`src/rtl/multi_timer.sv`:
```
// Multi-channel MM:SS timer with a shared one-second prescaler.
// One multi_timer_ch per channel; the top muxes the selected channel onto the BCD outputs.

module multi_timer_ch #(
    parameter int ALARM_SEC = 10,
    parameter int MAX_MIN   = 99
) (
    input  logic       clk,
    input  logic       rst,
    input  logic       tick,
    input  logic       sel,
    input  logic       m_inc,
    input  logic       s_inc,
    input  logic       start,
    input  logic       stop,
    input  logic       clear,
    input  logic       up_down,
    output logic [3:0] m_hi,
    output logic [3:0] m_lo,
    output logic [3:0] s_hi,
    output logic [3:0] s_lo,
    output logic       mode_up,
    output logic       run,
    output logic       arm
);
    typedef enum logic [1:0] {IDLE, RUNNING, PAUSED, ALARM} state_e;

    localparam int AW = (ALARM_SEC < 2) ? 1 : $clog2(ALARM_SEC);
    localparam logic [3:0] MAX_HI = 4'(MAX_MIN / 10);
    localparam logic [3:0] MAX_LO = 4'(MAX_MIN % 10);

    state_e        state_q, state_d;
    logic [3:0]    mh_q, mh_d, ml_q, ml_d, sh_q, sh_d, sl_q, sl_d;
    logic          mode_q, mode_d;
    logic [AW-1:0] acnt_q, acnt_d;
    logic [3:0]    inc_mh, inc_ml;
    logic          editable;

    assign editable = (state_q == IDLE) || (state_q == PAUSED);

    // Minute increment shared by M_INC and the count-up carry; wraps past MAX_MIN.
    always_comb begin
        if (mh_q == MAX_HI && ml_q == MAX_LO) begin
            inc_mh = 4'd0;
            inc_ml = 4'd0;
        end else if (ml_q == 4'd9) begin
            inc_mh = mh_q + 4'd1;
            inc_ml = 4'd0;
        end else begin
            inc_mh = mh_q;
            inc_ml = ml_q + 4'd1;
        end
    end

    always_comb begin
        state_d = state_q;
        mh_d    = mh_q;
        ml_d    = ml_q;
        sh_d    = sh_q;
        sl_d    = sl_q;
        mode_d  = mode_q;
        acnt_d  = acnt_q;
        if (sel && clear) begin
            state_d = IDLE;
            mh_d    = 4'd0;
            ml_d    = 4'd0;
            sh_d    = 4'd0;
            sl_d    = 4'd0;
            mode_d  = 1'b0;
            acnt_d  = '0;
        end else if (sel && stop) begin
            state_d = (state_q == RUNNING) ? PAUSED : IDLE;
            acnt_d  = '0;
        end else begin
            if (sel && start) begin
                if (editable && (mode_q || {mh_q, ml_q, sh_q, sl_q} != 16'h0))
                    state_d = RUNNING;
            end else if (sel && up_down) begin
                if (state_q == IDLE) mode_d = ~mode_q;
            end else if (sel && m_inc) begin
                if (editable) begin
                    mh_d = inc_mh;
                    ml_d = inc_ml;
                end
            end else if (sel && s_inc) begin
                if (editable) begin
                    if (sl_q != 4'd9) begin
                        sl_d = sl_q + 4'd1;
                    end else begin
                        sl_d = 4'd0;
                        sh_d = (sh_q == 4'd5) ? 4'd0 : sh_q + 4'd1;
                    end
                end
            end
            // Commands that can coexist with a tick only touch IDLE/PAUSED, so the tick sees state_q.
            if (tick && state_q == RUNNING) begin
                if (mode_q) begin
                    if (sl_q != 4'd9) begin
                        sl_d = sl_q + 4'd1;
                    end else begin
                        sl_d = 4'd0;
                        if (sh_q != 4'd5) begin
                            sh_d = sh_q + 4'd1;
                        end else begin
                            sh_d = 4'd0;
                            mh_d = inc_mh;
                            ml_d = inc_ml;
                        end
                    end
                    if ({mh_d, ml_d, sh_d, sl_d} == {MAX_HI, MAX_LO, 4'd5, 4'd9}) begin
                        state_d = ALARM;
                        acnt_d  = '0;
                    end
                end else begin
                    if (sl_q != 4'd0) begin
                        sl_d = sl_q - 4'd1;
                    end else begin
                        sl_d = 4'd9;
                        if (sh_q != 4'd0) begin
                            sh_d = sh_q - 4'd1;
                        end else begin
                            sh_d = 4'd5;
                            if (ml_q != 4'd0) begin
                                ml_d = ml_q - 4'd1;
                            end else begin
                                ml_d = 4'd9;
                                mh_d = mh_q - 4'd1;
                            end
                        end
                    end
                    if ({mh_d, ml_d, sh_d, sl_d} == 16'h0) begin
                        state_d = ALARM;
                        acnt_d  = '0;
                    end
                end
            end else if (tick && state_q == ALARM) begin
                if (int'(acnt_q) + 1 >= ALARM_SEC) begin
                    state_d = IDLE;
                    acnt_d  = '0;
                end else begin
                    acnt_d = acnt_q + 1'b1;
                end
            end
        end
    end

    always_ff @(posedge clk or posedge rst) begin
        if (rst) begin
            state_q <= IDLE;
            mh_q    <= 4'd0;
            ml_q    <= 4'd0;
            sh_q    <= 4'd0;
            sl_q    <= 4'd0;
            mode_q  <= 1'b0;
            acnt_q  <= '0;
        end else begin
            state_q <= state_d;
            mh_q    <= mh_d;
            ml_q    <= ml_d;
            sh_q    <= sh_d;
            sl_q    <= sl_d;
            mode_q  <= mode_d;
            acnt_q  <= acnt_d;
        end
    end

    assign m_hi    = mh_q;
    assign m_lo    = ml_q;
    assign s_hi    = sh_q;
    assign s_lo    = sl_q;
    assign mode_up = mode_q;
    assign run     = (state_q == RUNNING);
    assign arm     = (state_q == ALARM);
endmodule

module multi_timer #(
    parameter int CHANNELS  = 2,
    parameter int TICK_DIV  = 244140,
    parameter int ALARM_SEC = 10,
    parameter int MAX_MIN   = 99
) (
    input  logic                CLK,
    input  logic                RES,
    input  logic [1:0]          CH_SEL,
    input  logic                M_INC,
    input  logic                S_INC,
    input  logic                START,
    input  logic                STOP,
    input  logic                CLEAR,
    input  logic                UP_DOWN,
    output logic [3:0]          M_HI,
    output logic [3:0]          M_LO,
    output logic [3:0]          S_HI,
    output logic [3:0]          S_LO,
    output logic [CHANNELS-1:0] RUN,
    output logic [CHANNELS-1:0] ARM,
    output logic                ARM_ANY,
    output logic                MODE_UP,
    output logic                TICK
);
    localparam int PW = (TICK_DIV < 2) ? 1 : $clog2(TICK_DIV);

    logic [PW-1:0] div_q, div_d;
    logic          tick_q, tick_d;

    logic [CHANNELS-1:0][3:0] ch_mh, ch_ml, ch_sh, ch_sl;
    logic [CHANNELS-1:0]      ch_mode;

    // Free-running prescaler: START never resyncs it, so the first tick after START is up to one second away.
    always_comb begin
        tick_d = (div_q == PW'(TICK_DIV - 1));
        div_d  = tick_d ? '0 : div_q + 1'b1;
    end

    always_ff @(posedge CLK or posedge RES) begin
        if (RES) begin
            div_q  <= '0;
            tick_q <= 1'b0;
        end else begin
            div_q  <= div_d;
            tick_q <= tick_d;
        end
    end

    for (genvar i = 0; i < CHANNELS; i++) begin : g_ch
        multi_timer_ch #(
            .ALARM_SEC (ALARM_SEC),
            .MAX_MIN   (MAX_MIN)
        ) u_ch (
            .clk     (CLK),
            .rst     (RES),
            .tick    (tick_q),
            .sel     (CH_SEL == 2'(i)),
            .m_inc   (M_INC),
            .s_inc   (S_INC),
            .start   (START),
            .stop    (STOP),
            .clear   (CLEAR),
            .up_down (UP_DOWN),
            .m_hi    (ch_mh[i]),
            .m_lo    (ch_ml[i]),
            .s_hi    (ch_sh[i]),
            .s_lo    (ch_sl[i]),
            .mode_up (ch_mode[i]),
            .run     (RUN[i]),
            .arm     (ARM[i])
        );
    end

    always_comb begin
        M_HI    = 4'd0;
        M_LO    = 4'd0;
        S_HI    = 4'd0;
        S_LO    = 4'd0;
        MODE_UP = 1'b0;
        for (int c = 0; c < CHANNELS; c++) begin
            if (CH_SEL == 2'(c)) begin
                M_HI    = ch_mh[c];
                M_LO    = ch_ml[c];
                S_HI    = ch_sh[c];
                S_LO    = ch_sl[c];
                MODE_UP = ch_mode[c];
            end
        end
    end

    assign ARM_ANY = |ARM;
    assign TICK    = tick_q;
endmodule

```
`config.mk`:
```
export PLATFORM = ihp-sg13g2
export DESIGN_NAME = multi_timer
export DESIGN_NICKNAME = d
export VERILOG_FILES = /design/src/rtl/multi_timer.sv
export SDC_FILE = /design/constraint.sdc
export NUM_CORES = 1
export LEC_CHECK = 0
export ABC_AREA = 1
export BUFFER_PORTS_ARGS = -buffer_cell sg13g2_buf_4
export CAP_MARGIN = 20
export CORE_MARGIN = 20
export CORE_UTILIZATION = 45
export DETAILED_ROUTE_END_ITERATION = 8
export PLACE_DENSITY = 0.58
export SLEW_MARGIN = 20
export SYNTH_ARGS = -nofsm -noshare
export SYNTH_HDL_FRONTEND = slang
export SYNTH_SLANG_ARGS = --single-unit
```
`constraint.sdc`:
```
create_clock -name CLK -period 2.5 [get_ports CLK]
set_clock_uncertainty 0.1 [all_clocks]
set_input_delay 0.5 -clock CLK [delete_from_list [all_inputs] [get_ports CLK]]
set_output_delay 0.5 -clock CLK [all_outputs]
set_load 0.03 [all_outputs]
```
==> results.md <==
* Power per standard cell area at 353.8 mW/mm^2
* Total congestion overflow at 0
* Post-CTS resize count at 0
* Hold_buf cts at 0
* Area Growth Syn to Fin at 10.53%
* Largest net degree at the start of global routing at 17
* Leading post-synthesis cells by cell area: dfrbpq_1 30%, nand2_1 15%, o21ai_1 8.3%, nand3_1 6.9%, nor2_1 6.9%
* Worst Tran Pin Value at 0.6129 ns
* MaxCap Viol Count at 0
* CP max FO at 6
* CTS root buffer: buf_8
* Period utilization at 87.19%
* Worst-skew pair later-pin latency at 0.30 ns
* Vias per cell at 6.292
* Starting Density at 46.88%
* Metal2 usage at 20.92%
* Port Buffers at 32
* Post-DP HPWL at 19.58 mm
* Clock transition at the registers of the reported paths at 0.03 ns
* Clock Path Buffers at 2
* Synth warn at 1
* DRC Markers at 0
* CP endpoint kind: flip-flop
* Max transition margin at 75.55%
* Total track usage at 9.097%
* N_taps at 0
* Post-Route WL at 24.57 mm
* I/O pin cnt at 33
* Failing checks: max-fanout violations
* Vias at 6242
* DR iter-0 viols at 379
* Top Usage Layer GRT: Metal2
* Seq/Total Area, Yosys at 30.19%
* RePlAce Congestion at 0.4964
* CP startpoint kind: primary input
* Metal4 global-route usage at 0.04823%
* Cell taking the most area after synthesis: dfrbpq_1
* Layout Utilization at 51.81%
* Routed Antenna Nets at 0
* Post-synth top flop: dfrbpq_1
* Die footprint at 0.03729 mm^2
* Initial antenna violation count at 0
* Flops & latches, synth at 65
* Mean Syn Cell Area at 11.37 um^2
* Max-slew violations at 0
* Cts bufs inserted at 17
* Synth Net Count at 938
* First-pass GRT wire length at 39.13 mm
* F_max at 0.4588 GHz
* Die Span Y at 193.1 um
* Grt Metal3 use at 15.92%
* Nets at 989
* Hold Violations, Final at 0
* Fraction of layout cells with a size suffix above 1 at 11.09%
* Synth top area share at 30.19%
* Worst Hold Class: flip-flop to flip-flop
* Post-Syn Area at 0.01055 mm^2
* # rows at 39
* Sink Count at 65
* Core Area at 0.02250 mm^2
* Per-cell routed wire length at 24.77 um
* Leakage power at 732.5 nW
* RSZ-0062 raised after global routing: no
* CTS tree: done
* Critical Path AT at 2.25 ns
* Fin crit period at 2.180 ns
* Mapped Cells at 928
* Run status: finished with violations
* Vias in the first global route at 6269
* Worst hold stages at 1
* Max-fanout violation count at 1
* Drt first pass iters at 5
* Netlist cell types at 35
* H-tree lvl count at 4
* Reg2reg path depth at 16
* Die W at 193.1 um
* Max rail drop VDD at 0.01547 V
* Setup violations, final at 0
* Antenna Diode Count at 0
* Post-CTS Setup Bufs at 0
* WS Path Type: primary input to flip-flop
* Sum Neg Setup Slack at 0 ns
* Worst Path Required at 2.57 ns
per-layer routing:
metal | routed length [um] | up-vias
Metal1 | - | 3161
Metal2 | 11510 | 2886
Metal3 | 12070 | 191
Metal4 | 963 | 4
Metal5 | 29 | -
sequential cells by signal (all words and copies together) (netlist names):
register           flops
TICK                   1
div_q                 18
g_ch.u_ch.acnt_q       8
g_ch.u_ch.m_hi         8
g_ch.u_ch.m_lo         8
g_ch.u_ch.mode_up      2
g_ch.u_ch.s_hi         8
g_ch.u_ch.s_lo         8
g_ch.u_ch.state_q      4
synthesized netlist by cell type (10+ instances only):
cell and n:
nand2_1 215, a21oi_1 41, nand3_1 80, buf_1 23, nor2_2 18, o21ai_1 96
nand4_1 12, xnor2_1 23, nor2_1 100, dfrbpq_1 65, inv_1 103, a22oi_1 15
nand2_2 15, buf_4 12, nor3_1 31, inv_2 10
worst max-delay path, stage by stage:
cell and delay, ns:
buf_4 0.06, nor2_2 0.10, nand3_1 0.14, nor2b_1 0.25, buf_1 0.20, nand2_1 0.08
nand2_1 0.06, nor2_1 0.04, nor2_1 0.10, nand2_1 0.07, nor2_1 0.06, nand2_1 0.06
nor2_1 0.10, nand2_1 0.08, nand2_1 0.05, nand2_2 0.10, nand2_2 0.07, nand2_1 0.08
nand2_1 0.05
cell families (layout without fill, tap and decap cells):
group / count (synthesis) / in the layout / synth area share (%)
DFF: 65 / 65 / 30.19
and+or+nand+nor: 511 / 511 / 40.15
AOI/OAI and AO/OA: 162 / 162 / 14.58
xor gates and xnor gates: 25 / 25 / 3.440
buffers and inverters: 165 / 229 / 11.64
placed cells by master, fill, tap and decap left out, drive strengths merged, types with 4 or more instances in the layout:
master    n
nor3     36
and2      4
dfrbpq   65
nor2b    11
a21o      7
nand4    12
xnor2    23
nand2   230
buf      94
nand2b   10
o21ai    96
a22oi    15
inv     135
a21oi    42
nand3    80
nor4      7
nor2    118
where the power goes:
| group | total, W | internal (W) | switching, W |
|---|---|---|---|
| logic | 0.00103 | 0.000360 | 0.000673 |
| registers | 0.00171 | 0.00158 | 0.000123 |
| clock network | 0.00139 | 0.000974 | 0.000412 |
| total | 0.00413 | 0.00292 | 0.00121 |
per-stage QoR:
step	hold WS [ns]	power, W	worst slack (ns)	cells	area, um^2
6_report	0.1806	0.004125	0.3202	992	11660
3_3_place_gp	0.1705	0.002715	0.07961	960	10830
3_5_place_dp	0.1743	0.002726	0.05421	960	10830
4_1_cts	0.1821	0.004131	0.3624	992	11660
2_1_floorplan	0.1580	0.002533	0.5545	928	10550
5_1_grt	0.1905	0.004330	0.09413	992	11660
final timing paths:
path	from	end	slack, ns
setup / recovery	CH_SEL[0]	g_ch[0].u_ch.acnt_q[2]$_DFFE_PP0P_	0.32
hold / removal	div_q[0]$_DFF_PP0_	div_q[0]$_DFF_PP0_	0.18
setup reg to reg	g_ch[0].u_ch.s_lo[1]$_DFFE_PP0P_	g_ch[0].u_ch.acnt_q[2]$_DFFE_PP0P_	0.37
hold reg to reg	div_q[0]$_DFF_PP0_	div_q[0]$_DFF_PP0_	0.18
max in group asynchronous	RES	g_ch[0].u_ch.s_hi[2]$_DFFE_PP0P_	1.26
min in group asynchronous	RES	div_q[5]$_DFF_PP0_	0.42
cell type report:
type                            count  area, um^2
Fill cell                        1366       10840
Multi-Input combinational cell    698        6136
Sequential cell                    65        3184
Timing Repair Buffer               77       791.1
Clock buffer                       17       749.3
Inverter                          120       716.7
Clock inverter                     15       81.65
(Power assumes the default switching activity.)
